File: src/rtl/bin_to_dec_scan.sv
// Serial double-dabble binary-to-BCD converter with a multiplexed digit scanner.
// Optional feature macro: LEADING_ZERO_BLANK_EN (blank most-significant zero digits at commit).
module bin_to_dec_scan #(
  parameter int unsigned DIGITS   = 4,
  parameter int unsigned BIN_W    = 14,
  parameter int unsigned SCAN_DIV = 50000
) (
  input  logic              clk,
  input  logic              rst,
  input  logic              load,
  input  logic [BIN_W-1:0]  bin,
  output logic              busy,
  output logic              ovf,
  output logic [3:0]        digit,
  output logic [DIGITS-1:0] an
);

  localparam int unsigned BCD_W = 4 * DIGITS;
  localparam int unsigned CAT_W = BCD_W + BIN_W;
  localparam int unsigned CNT_W = (BIN_W > 1) ? $clog2(BIN_W) : 1;
  localparam int unsigned PRE_W = (SCAN_DIV > 1) ? $clog2(SCAN_DIV) : 1;
  localparam int unsigned IDX_W = (DIGITS > 1) ? $clog2(DIGITS) : 1;

  function automatic longint unsigned pow10_minus1(input int unsigned n);
    longint unsigned r;
    r = 1;
    for (int unsigned i = 0; i < n; i++) r = r * 10;
    return r - 1;
  endfunction

  localparam longint unsigned MAX_VAL = pow10_minus1(DIGITS);

  typedef enum logic {IDLE, CONV} state_t;

  state_t                  state_q, state_d;
  logic [BIN_W-1:0]        shift_q, shift_d;
  logic [DIGITS-1:0][3:0]  bcd_q, bcd_d;
  logic [CNT_W-1:0]        cnt_q, cnt_d;
  logic                    oflag_q, oflag_d;
  logic [DIGITS-1:0][3:0]  stored_q, stored_d;
  logic                    busy_d, ovf_d;

  logic [DIGITS-1:0][3:0]  corr;
  logic [CAT_W-1:0]        cat;
  logic [DIGITS-1:0][3:0]  commit_val;

  // One double-dabble step: add-3 correction, then shift {bcd, shift} left.
  always_comb begin
    corr = bcd_q;
    for (int i = 0; i < int'(DIGITS); i++) begin
      if (bcd_q[i] >= 4'd5) corr[i] = bcd_q[i] + 4'd3;
    end
    cat = {corr, shift_q} << 1;
    commit_val = cat[CAT_W-1:BIN_W];
`ifdef LEADING_ZERO_BLANK_EN
    begin
      logic lead;
      lead = 1'b1;
      for (int i = int'(DIGITS) - 1; i >= 1; i--) begin
        if (lead && commit_val[i] == 4'd0) commit_val[i] = 4'hF;
        else lead = 1'b0;
      end
    end
`endif
  end

  // Conversion FSM next-state and datapath.
  always_comb begin
    state_d  = state_q;
    shift_d  = shift_q;
    bcd_d    = bcd_q;
    cnt_d    = cnt_q;
    oflag_d  = oflag_q;
    stored_d = stored_q;
    busy_d   = busy;
    ovf_d    = ovf;
    case (state_q)
      IDLE: begin
        if (load) begin
          shift_d = bin;
          bcd_d   = '0;
          cnt_d   = '0;
          oflag_d = 64'(bin) > MAX_VAL;
          busy_d  = 1'b1;
          state_d = CONV;
        end
      end
      CONV: begin
        shift_d = cat[BIN_W-1:0];
        bcd_d   = cat[CAT_W-1:BIN_W];
        cnt_d   = cnt_q + CNT_W'(1);
        if (cnt_q == CNT_W'(BIN_W - 1)) begin
          state_d  = IDLE;
          busy_d   = 1'b0;
          ovf_d    = oflag_q;
          stored_d = oflag_q ? '1 : commit_val;
        end
      end
      default: state_d = IDLE;
    endcase
  end

  always_ff @(posedge clk or posedge rst) begin
    if (rst) begin
      state_q  <= IDLE;
      shift_q  <= '0;
      bcd_q    <= '0;
      cnt_q    <= '0;
      oflag_q  <= 1'b0;
      stored_q <= '0;
      busy     <= 1'b0;
      ovf      <= 1'b0;
    end else begin
      state_q  <= state_d;
      shift_q  <= shift_d;
      bcd_q    <= bcd_d;
      cnt_q    <= cnt_d;
      oflag_q  <= oflag_d;
      stored_q <= stored_d;
      busy     <= busy_d;
      ovf      <= ovf_d;
    end
  end

  logic [PRE_W-1:0] pre_q;
  logic [IDX_W-1:0] idx_q;
  logic             tick;
  logic [IDX_W-1:0] idx_next;

  // Scanner: prescaler tick advances the digit index, wrapping at DIGITS-1.
  always_comb begin
    tick     = (pre_q == PRE_W'(SCAN_DIV - 1));
    idx_next = (idx_q == IDX_W'(DIGITS - 1)) ? '0 : idx_q + IDX_W'(1);
  end

  // Select lines and digit code load together so the bus never shows a mixed slot.
  always_ff @(posedge clk or posedge rst) begin
    if (rst) begin
      pre_q <= '0;
      idx_q <= '0;
      an    <= '1;
      digit <= 4'hF;
    end else begin
      pre_q <= tick ? '0 : pre_q + PRE_W'(1);
      if (tick) begin
        idx_q <= idx_next;
        an    <= ~(DIGITS'(1) << idx_next);
        digit <= stored_q[idx_next];
      end
    end
  end

endmodule

File: config.mk
export PLATFORM = asap7
export DESIGN_NAME = bin_to_dec_scan
export DESIGN_NICKNAME = d
export VERILOG_FILES = /design/src/rtl/bin_to_dec_scan.sv
export SDC_FILE = /design/constraint.sdc
export NUM_CORES = 1
export LEC_CHECK = 0
export BUFFER_PORTS_ARGS = -buffer_cell BUFx2_ASAP7_75t_R
export CORE_MARGIN = 2
export CORE_UTILIZATION = 60
export CORNER = BC
export CTS_BUF_LIST = BUFx4_ASAP7_75t_R BUFx8_ASAP7_75t_R
export DETAILED_ROUTE_END_ITERATION = 7
export MAX_ROUTING_LAYER = M5
export PLACE_DENSITY = 0.81
export RECOVER_POWER = 100
export SYNTH_ARGS = -nofsm -noshare
export SYNTH_HDL_FRONTEND = slang
export SYNTH_SLANG_ARGS = --single-unit
File: constraint.sdc
# times in ps, capacitances in fF
create_clock -name clk -period 493 [get_ports clk]
set_input_delay 73.95 -clock clk [delete_from_list [all_inputs] [get_ports clk]]
set_output_delay 73.95 -clock clk [all_outputs]
set_load 1 [all_outputs]
==> results of run 1 <==
-- report_power, final --
group	switching, uW	leakage (uW)	internal (uW)	total, uW
registers	94.8	0.00899	327	422
logic	183	0.0200	183	366
clock network	81.4	0.00120	69.2	151
-- flip-flops by register name (all words and copies together), names as in the netlist --
signal and cells:
shift_q 14, digit 4, ovf 1, pre_q 16, busy 1, cnt_q 4, oflag_q 1, state_q 1
an 4, stored_q 16, idx_q 2, bcd_q 16
-- through the flow --
step / instance area [um^2] / hold WS, ps / setup WS (ps) / std cells
2_1_floorplan: 63.4 / 37.2 / 201 / 458
3_3_place_gp: 65.7 / 38.4 / 247 / 533
3_5_place_dp: 65.7 / 38.5 / 245 / 533
4_1_cts: 67.3 / 37.3 / 267 / 548
5_1_grt: 67.1 / 37.1 / 222 / 548
6_report: 67.1 / 36.9 / 229 / 548
-- layout by cell type, fill, tap and decap left out --
cell type                synthesis  final
OR2x2_ASAP7_75t_R                2      2
INVx1_ASAP7_75t_R               35     35
NAND3x1_ASAP7_75t_R              4      4
OR3x1_ASAP7_75t_R               20     20
AOI22x1_ASAP7_75t_R             15     15
INVx2_ASAP7_75t_R                0      1
NOR3x1_ASAP7_75t_R               0      1
OR4x1_ASAP7_75t_R               11     11
OA21x2_ASAP7_75t_R              16     16
OR5x1_ASAP7_75t_R               10     10
BUFx4_ASAP7_75t_R                0     10
DFFASRHQNx1_ASAP7_75t_R         80     80
OA211x2_ASAP7_75t_R             27     27
AND4x1_ASAP7_75t_R               1      1
AND2x2_ASAP7_75t_R               8      8
NAND2x1_ASAP7_75t_R             34     34
BUFx8_ASAP7_75t_R                0      2
AND3x1_ASAP7_75t_R              12     12
OAI21x1_ASAP7_75t_R             24     24
BUFx2_ASAP7_75t_R               23     28
XOR2x2_ASAP7_75t_R               6      6
XNOR2x1_ASAP7_75t_R              2      2
INVx3_ASAP7_75t_R                0      2
NOR2x1_ASAP7_75t_R               2      2
AO32x1_ASAP7_75t_R               1      1
XNOR2x2_ASAP7_75t_R              9      9
AO21x1_ASAP7_75t_R              16     16
TIEHIx1_ASAP7_75t_R              1     80
OAI22x1_ASAP7_75t_R              1      1
AOI21x1_ASAP7_75t_R             16     16
-- synthesized netlist by cell type (4+ instances only) --
cell	count
AO21x1_ASAP7_75t_R	16
OAI21x1_ASAP7_75t_R	24
OR4x1_ASAP7_75t_R	11
AND3x1_ASAP7_75t_R	12
OR3x1_ASAP7_75t_R	20
AOI21x1_ASAP7_75t_R	16
XNOR2x2_ASAP7_75t_R	9
NAND2x1_ASAP7_75t_R	34
OA21x2_ASAP7_75t_R	16
DFFASRHQNx1_ASAP7_75t_R	80
OA211x2_ASAP7_75t_R	27
NAND3x1_ASAP7_75t_R	4
BUFx2_ASAP7_75t_R	23
XOR2x2_ASAP7_75t_R	6
AND2x2_ASAP7_75t_R	8
AOI22x1_ASAP7_75t_R	15
OR5x1_ASAP7_75t_R	10
INVx1_ASAP7_75t_R	35
-- routing by layer --
metal	global-route usage [%]	vias to the layer above	part of all wire, %
M7	-	-	0
M3	12.2	187	51
M5	2.04	0	2.2
M6	-	0	0
M1	-	1433	-
M4	2.31	20	9.5
M2	14.2	2181	38
-- logic make-up (layout without fill, tap and decap cells) --
logic type / Yosys count / in the layout / share of synthesized area [%]
buf+inv: 60 / 78 / 5.64
flops: 80 / 80 / 50.6
xor+xnor: 17 / 17 / 4.60
compound gates: 116 / 116 / 22.2
simple gates: 105 / 105 / 16.9
other cells: 1 / 80 / 0.0730
-- critical path, stage by stage --
cell and delay, ps:
BUFx2_ASAP7_75t_R 11, INVx1_ASAP7_75t_R 123, BUFx2_ASAP7_75t_R 77
-- cell type report --
class | instances | area [um^2]
Clock buffer | 12 | 1.37
Inverter | 35 | 1.53
Sequential cell | 80 | 30.3
Tap cell | 72 | 2.10
Clock inverter | 3 | 0.204
Timing Repair Buffer | 28 | 2.04
Multi-Input combinational cell | 238 | 26.1
Fill cell | 499 | 29.4
Tie cell | 80 | 3.50
-- path summary, 6_finish.rpt --
kind                            start  slack, ps  cells past startpoint     endpoint
setup / recovery                  rst        229                      3    pre_q[11]
hold / removal             shift_q[9]         37                      1  shift_q[10]
setup reg to reg              state_q        247                      4  stored_q[5]
hold reg to reg            shift_q[9]         37                      1  shift_q[10]
max in group clk              state_q        247                      4  stored_q[5]
min in group asynchronous         rst        100                      2   shift_q[1]
==> impl_summary.txt, run 1 <==
----------------------------------------------------
[Route]
  Post-DR wirelength/cell ... 1.81 um
  Detailed-routing wirelength on M2 ... 372 um
  Final routed wirelength across all metal layers ... 990 um
  Antenna-violating nets left ... 0
  M3 wire length ... 501 um
  DR iter-0 viols ... 181
  Router iterations before antenna repair ... 3
  Via count ... 3,821
  Amount of wire on M4 after detailed routing ... 94 um
  Remaining routing DRC violations ... 0
  Routed via count divided by cell count ... 6.97

[Floorplan]
  Horiz. Die Dim ... 14.0 um
  Row count ... 36
  Num ports ... 27
  Die Height ... 14.0 um
  Initial core utilization ... 62.1%
  Area of the placeable core ... 96.6 um^2
  Total die area ... 196 um^2

[STA]
  Final Hold Fails ... 0
  RSZ-0062 raised after global routing ... no
  Headroom to the max-slew limit ... -12.6%
  Post-route clock period utilization ... 53.5%
  Max Slew Vio Count ... 53
  Max Freq ... 3790 MHz
  Clock period minus final worst setup slack ... 264 ps
  Max Clock Skew ... 3.55 ps
  Final setup vio count ... 0
  Transition at the pin with the smallest max-transition slack ... 360 ps
  Post-route setup TNS ... 0 ps

[Clock tree]
  Clock Latency Late Sink ... 47 ps
  Number of CTS-inserted buffers ... 9
  CTS tree ... built
  Gates resized, CTS repair ... 0
  Buffer depth of the longest clock path ... 2
  Post-CTS setup buffer count ... 0
  Post-CTS clock slew at the launch and capture registers of the worst setup and hold paths ... 19 ps
  Number of H-tree levels ... 3
  Number of hold buffers added after cts ... 0
  Root Buffer ... BUFx4_ASAP7_75t_R
  CTS sink count ... 80

[Placed design]
  Quantity of I/O buffers inserted on ports ... 26
  Weighted congestion reported at the end of routability-driven placement ... 0.580
  DP Wirelength ... 702 um

[Setup path]
  Endpoint required time on the critical path ... 557 ps
  Data arrival at the endpoint of the critical path ... 327 ps
  CP endpoint kind ... asynchronous set/reset pin
  Max FO, Critical Path ... 52
  Critical path startpoint category ... input port
  Worst setup path category ... in2async

[Final layout]
  Count of nets after finishing ... 489
  N_diodes ... 0
  Final cell utilization of the core ... 69.5%
  Layout overhead on the synthesized area ... 12.0%
  Fraction of layout instances using a drive strength above 1 ... 23.3%

[Synth]
  Fraction of the yosys area taken by sequential cells ... 50.6%
  Cell variety after synth ... 27
  Top_reg_cell synth ... DFFASRHQNx1_ASAP7_75t_R
  Count of state elements after synthesis ... 80
  Share of synthesized registers carrying an async set or reset ... 100%
  Yosys top cell area share ... 50.6%
  Cell types with the largest area share after synthesis ... DFFASRHQNx1_ASAP7_75t_R (51%), OA211x2_ASAP7_75t_R (5.3%), NAND2x1_ASAP7_75t_R (5.0%), OAI21x1_ASAP7_75t_R (4.7%), AOI22x1_ASAP7_75t_R (3.6%)
  Synth Warn # ... 1
  Mean Syn Cell Area ... 0.158 um^2
  Post-synthesis instance area ... 60.0 um^2
  Post-synthesis cell type with the largest combined area ... DFFASRHQNx1_ASAP7_75t_R
  Synth Instances ... 379

[Power and ir drop]
  Ratio of total power to cell area ... 14,000 mW/mm^2
  Worst IR Drop VDD ... 3.82 mV
  Total power of the final layout ... 939 uW
  Static power due to leakage ... 0.0302 uW

[Run status]
  Run status ... complete, but fails checks
  Violated checks ... capacitance limit, slew limit

[Global routing]
  Remaining Overflow, GRT ... 0
  Global-route wire length before repair ... 1.63 mm
  Via count of the first global-routing pass ... 3,416
  Pin count of the biggest net entering global routing ... 53
  Overall global routing resource usage ... 8.17%

[Flow run]
  Total of max-cap violations ... 1

[Min path]
  Type of the tightest min-delay check ... reg2reg

----------------------------------------------------
(Power assumes the default switching activity.)
==> run 2: changes to the inputs <==
Settings changed: ABC_AREA set to 1, PLACE_DENSITY 0.81 to 0.8.
Clock period 493 ps to 280 ps, I/O delays scaled along.
==> run 2 against run 1 <==
The run now ends clean. Highest routed layer unchanged. Sequential cell count unchanged. Critical path type is now reg2reg. Largest power group is now combinational cells. Via count rose by 0.99%. Synthesized cell count increased by 13%. Utilization is 0.91 points lower. Cell area rose by 9.3%. Die area increased by 7.1%.
==> impl_summary.txt, run 2 <==
----------------------------------------------------
[Setup path]
  Critical path startpoint category ... register
  Endpoint required time on the critical path ... 313 ps
  CP endpoint kind ... register
  Max FO, Critical Path ... 11
  Worst setup path category ... reg2reg
  Data arrival at the endpoint of the critical path ... 271 ps

[STA]
  Transition at the pin with the smallest max-transition slack ... 203 ps
  Final setup vio count ... 0
  Post-route clock period utilization ... 85.0%
  Final Hold Fails ... 0
  Headroom to the max-slew limit ... 36.7%
  Post-route setup TNS ... 0 ps
  RSZ-0062 raised after global routing ... no
  Max Clock Skew ... 2.69 ps
  Max Slew Vio Count ... 0
  Clock period minus final worst setup slack ... 238 ps
  Max Freq ... 4200 MHz

[Synth]
  Post-synthesis cell type with the largest combined area ... DFFASRHQNx1_ASAP7_75t_R
  Mean Syn Cell Area ... 0.154 um^2
  Synth Warn # ... 1
  Post-synthesis instance area ... 65.9 um^2
  Top_reg_cell synth ... DFFASRHQNx1_ASAP7_75t_R
  Cell types with the largest area share after synthesis ... DFFASRHQNx1_ASAP7_75t_R (46%), NAND2x1_ASAP7_75t_R (5.7%), NOR2x1_ASAP7_75t_R (5.3%), AOI21x1_ASAP7_75t_R (3.9%), OAI21x1_ASAP7_75t_R (3.9%)
  Most repeated cell in the gate-level netlist after synthesis ... DFFASRHQNx1_ASAP7_75t_R
  Count of state elements after synthesis ... 80
  Share of synthesized registers carrying an async set or reset ... 100%
  Synth top cells by count ... DFFASRHQNx1_ASAP7_75t_R (80), INVx1_ASAP7_75t_R (54), NAND2x1_ASAP7_75t_R (43)
  Cell variety after synth ... 34
  Fraction of the yosys area taken by sequential cells ... 46.0%
  Synth Instances ... 427
  Yosys top cell area share ... 46.0%

[Route]
  Post-DR wirelength/cell ... 1.62 um
  Remaining routing DRC violations ... 0
  Antenna-violating nets left ... 0
  Routed via count divided by cell count ... 6.32
  Router iterations before antenna repair ... 4
  DR iter-0 viols ... 108
  Via count ... 3,859
  Final routed wirelength across all metal layers ... 991 um

[Floorplan]
  Area of the placeable core ... 107 um^2
  Num ports ... 27
  Total die area ... 210 um^2
  Die Height ... 14.5 um
  Row count ... 38
  Initial core utilization ... 61.6%
  Horiz. Die Dim ... 14.5 um

[Final layout]
  Post-Layout Cell Count ... 611
  Area of all placed cells without fillers ... 73.4 um^2
  Combined flip-flop and latch cell area ... 30.3 um^2
  Largest registers in the final layout ... bcd_q x16, pre_q x16, stored_q x16
  Final cell utilization of the core ... 68.6%
  Commonest non-fill, non-tap cells in the layout ... DFFASRHQNx1_ASAP7_75t_R (80), TIEHIx1_ASAP7_75t_R (80), INVx1_ASAP7_75t_R (55)
  Fraction of layout instances using a drive strength above 1 ... 18.9%
  Layout overhead on the synthesized area ... 11.3%
  Area taken by multi-input logic gates ... 30.7 um^2
  Count of nets after finishing ... 549
  # fillers ... 568
  N_diodes ... 0

[Placed design]
  Cell area after placement ... 72.2 um^2
  Quantity of I/O buffers inserted on ports ... 26
  Weighted congestion reported at the end of routability-driven placement ... 0.559
  DP Wirelength ... 750 um
  Placed cell count ... 597

[Clock tree]
  Post-CTS setup buffer count ... 0
  Post-CTS clock slew at the launch and capture registers of the worst setup and hold paths ... 17 ps
  Clock Latency Late Sink ... 46 ps
  Number of H-tree levels ... 3
  CTS sink count ... 80
  Buffer depth of the longest clock path ... 2
  Gates resized, CTS repair ... 0
  Number of CTS-inserted buffers ... 9
  Number of hold buffers added after cts ... 0
  Root Buffer ... BUFx4_ASAP7_75t_R
  CTS tree ... built

[Power and ir drop]
  Total power of the final layout ... 1680 uW
  Worst IR Drop VDD ... 6.28 mV
  Static power due to leakage ... 0.0331 uW
  Ratio of total power to cell area ... 22,900 mW/mm^2

[Run status]
  Run status ... complete, no violations

[Global routing]
  Via count of the first global-routing pass ... 3,632
  Global-route wire length before repair ... 1.70 mm
  Overall global routing resource usage ... 7.92%
  Pin count of the biggest net entering global routing ... 64
  Remaining Overflow, GRT ... 0

[Min path]
  Type of the tightest min-delay check ... in2reg

[Flow run]
  Total of max-cap violations ... 0

----------------------------------------------------
[run 2: cell types whose count changed after synthesis, moves of 11 or more]
cell	previous run	this run
OR3x1_ASAP7_75t_R	20	1
NOR3x1_ASAP7_75t_R	0	11
NAND3x1_ASAP7_75t_R	4	15
INVx1_ASAP7_75t_R	35	54
BUFx2_ASAP7_75t_R	23	3
OA21x2_ASAP7_75t_R	16	3
AO22x1_ASAP7_75t_R	0	13
NOR2x1_ASAP7_75t_R	2	40
OA211x2_ASAP7_75t_R	27	0
[run 2: worst paths after layout]
check,start,end,slack [ps],cells after the start
max,pre_q[0],an[1],42,6
min,bin[0],shift_q[0],7,2
max reg2reg,pre_q[0],an[1],42,6
min reg2reg,pre_q[0],pre_q[0],36,0
max in group asynchronous,rst,bcd_q[6],128,3
min in group asynchronous,rst,pre_q[10],21,2
[run 2: worst max-delay path: stages (launching register included)]
cell and delay (ps):
DFFASRHQNx1_ASAP7_75t_R 50, NOR2x1_ASAP7_75t_R 23, NAND2x1_ASAP7_75t_R 31, NOR2x2_ASAP7_75t_R 33
INVx1_ASAP7_75t_R 57, OAI21x1_ASAP7_75t_R 13, NAND2x1_ASAP7_75t_R 12
[run 2: where the power goes]
group | internal, uW | total [uW] | switching (uW) | leakage (uW)
sequential | 567 | 695 | 128 | 0.00893
combinational | 326 | 710 | 384 | 0.0228
clock | 141 | 275 | 134 | 0.00129
[run 2: final cells by class]
class                      instances  share of cell area [%]
clock buffer                      14                    2.25
inverter                          60                    3.76
multi-input combinational        271                    41.8
sequential                        80                    41.3
tap                               76                    3.02
tie                               80                    4.77
timing repair buffer              30                    3.04
[run 2: routing by layer]
metal	track usage, %	vias to the layer above	routed length (um)
M5	2.27	0	29
M3	11.6	137	495
M6	-	0	0
M1	-	1501	-
M4	1.83	24	75
M7	-	-	0
M2	14.1	2197	390
[run 2: logic make-up after synthesis]
kind of cell           Yosys count  share of synthesized area, %
AO/OA/AOI/OAI                  101                          17.8
XOR/XNOR                        15                          3.67
AND/OR/NAND/NOR                155                          25.6
other                            1                        0.0664
flip-flops                      80                          46.0
buffers and inverters           75                          6.83
[run 2: stage by stage]
step | worst slack (ps) | hold slack [ps]
4_1_cts | 52.4 | 4.75
6_report | 42.1 | 6.68
2_1_floorplan | 19.8 | 37.7
3_3_place_gp | 57.4 | 39.3
3_5_place_dp | 53.8 | 39.3
5_1_grt | 32.2 | 2.96
==> run 3: changes to the inputs <==
Settings changed: CORE_UTILIZATION 60 to 57.
Clock period 280 ps to 200 ps, I/O delays scaled along.
==> run 3 against run 2 <==
Total power up 41%. Routed wire length grew 2.2%. Sequential share of layout area decreased by 0.58 points.
==> impl_summary.txt, run 3 (synthesis gave the netlist of run 2 again) <==
----------------------------------------------------
[Setup path]
  Max FO, Critical Path ... 17
  Critical path startpoint category ... register
  CP endpoint kind ... register
  Data arrival at the endpoint of the critical path ... 223 ps
  Startpoint of the most critical setup path ... state_q
  R2r startpoint ... state_q
  Endpoint required time on the critical path ... 232 ps
  Worst setup path category ... reg2reg

[Placed design]
  Pre-CTS setup slack ... 13.8 ps
  Cell area after placement ... 72.8 um^2
  Weighted congestion reported at the end of routability-driven placement ... 0.561
  DP Wirelength ... 778 um
  Quantity of I/O buffers inserted on ports ... 26

[Clock tree]
  CTS tree ... built
  Buffer depth of the longest clock path ... 2
  Post-CTS clock slew at the launch and capture registers of the worst setup and hold paths ... 19 ps
  Clock Latency Late Sink ... 47 ps
  Root Buffer ... BUFx4_ASAP7_75t_R
  Number of CTS-inserted buffers ... 9
  Number of H-tree levels ... 3
  CTS sink count ... 80
  Gates resized, CTS repair ... 0

[Flow run]
  Total of max-cap violations ... 0

[STA]
  Post-route setup TNS ... 0 ps
  Final Hold Fails ... 0
  Max Clock Skew ... 3.15 ps
  RSZ-0062 raised after global routing ... no
  Transition at the pin with the smallest max-transition slack ... 178 ps
  Max Freq ... 5240 MHz
  Headroom to the max-slew limit ... 44.3%
  Final setup vio count ... 0
  Post-route clock period utilization ... 95.4%
  Max Slew Vio Count ... 0
  Worst-case setup margin in the final layout ... 9.13 ps
  Clock period minus final worst setup slack ... 191 ps

[Global routing]
  Via count of the first global-routing pass ... 3,839
  Global-route wire length before repair ... 1.71 mm
  Remaining Overflow, GRT ... 0
  Overall global routing resource usage ... 7.83%
  Pin count of the biggest net entering global routing ... 51

[Final layout]
  N_diodes ... 0
  Area of all placed cells without fillers ... 74.4 um^2
  Final cell utilization of the core ... 66.1%
  Commonest non-fill, non-tap cells in the layout ... DFFASRHQNx1_ASAP7_75t_R (80), TIEHIx1_ASAP7_75t_R (80), INVx1_ASAP7_75t_R (54)
  # fillers ... 557
  Largest registers in the final layout ... bcd_q x16, pre_q x16, stored_q x16
  Fraction of layout instances using a drive strength above 1 ... 20.9%
  Layout overhead on the synthesized area ... 12.9%
  Count of nets after finishing ... 561

[Floorplan]
  Horiz. Die Dim ... 14.8 um
  Row count ... 39
  Num ports ... 27
  Initial core utilization ... 58.5%
  Die Height ... 14.8 um
  Area of the placeable core ... 113 um^2
  Total die area ... 218 um^2

[Route]
  Routed via count divided by cell count ... 6.20
  Remaining routing DRC violations ... 0
  DR iter-0 viols ... 97
  Post-DR wirelength/cell ... 1.62 um
  Router iterations before antenna repair ... 6
  Final routed wirelength across all metal layers ... 1.01 mm
  Antenna-violating nets left ... 0
  Via count ... 3,885

[Power and ir drop]
  Ratio of total power to cell area ... 31,800 mW/mm^2
  Static power due to leakage ... 0.0340 uW
  Worst IR Drop VDD ... 9.28 mV
  Total power of the final layout ... 2370 uW

[Run status]
  Run status ... complete, no violations

[Min path]
  Type of the tightest min-delay check ... in2reg
  Launch point of the worst hold path ... bin[1]

----------------------------------------------------
run 3: cell count changes in the layout (fill, tap and decap cells not counted), sizes merged:
cell | previous run | this run
BUF | 44 | 54
INV | 60 | 64
run 3: worst paths after layout:
path                                      to  slack, ps  depth (start not counted)
min in group asynchronous           pre_q[8]         22                          3
worst min-delay path              shift_q[1]          6                          3
worst max-delay path            stored_q[11]          9                          4
worst min register to register      pre_q[0]         37                          0
max in group asynchronous        stored_q[5]         54                          4
worst max register to register  stored_q[11]          9                          4
run 3: metrics by stage:
stage               hold WS [ps]  cells
floorplan                   32.9    506
global placement            39.7    605
detailed placement          41.2    605
CTS                         4.65    627
global route                2.51    627
finish                      5.74    627
run 3: final cells by class:
| class | instances | area [um^2] | share of cell area, % |
|---|---|---|---|
| Clock inverter | 4 | 0.321 | 0.431 |
| Sequential cell | 80 | 30.3 | 40.8 |
| Multi-Input combinational cell | 271 | 30.6 | 41.2 |
| Inverter | 60 | 2.77 | 3.72 |
| Timing Repair Buffer | 42 | 3.15 | 4.23 |
| Tie cell | 80 | 3.50 | 4.70 |
| Tap cell | 78 | 2.27 | 3.06 |
| Clock buffer | 12 | 1.44 | 1.94 |
run 3: power by group:
part	switching (uW)	internal, uW	leakage, uW	total [uW]
Clock	211	186	0.00137	397
Combinational	547	459	0.0237	1010
Sequential	170	792	0.00893	963
Total	929	1440	0.0340	2370
run 3: repair_timing:
item,CTS,global route
setup buffers,0,0
endpoints found under the hold margin,14,0
hold buffers,6,0
run 3: per-layer routing:
| layer | global-route usage [%] | up-vias | routed length [um] |
|---|---|---|---|
| M7 | - | - | 0 |
| M6 | - | 0 | 0 |
| M5 | 2.09 | 0 | 26 |
| M4 | 2.02 | 22 | 84 |
| M3 | 12.0 | 150 | 503 |
| M2 | 13.3 | 2188 | 399 |
| M1 | - | 1525 | - |
run 3: worst max-delay path, stage by stage, from the launching register on:
cell	delay, ps
DFFASRHQNx1_ASAP7_75t_R	61
NOR2x1_ASAP7_75t_R	28
AND3x1_ASAP7_75t_R	19
BUFx2_ASAP7_75t_R	36
AOI22x1_ASAP7_75t_R	23
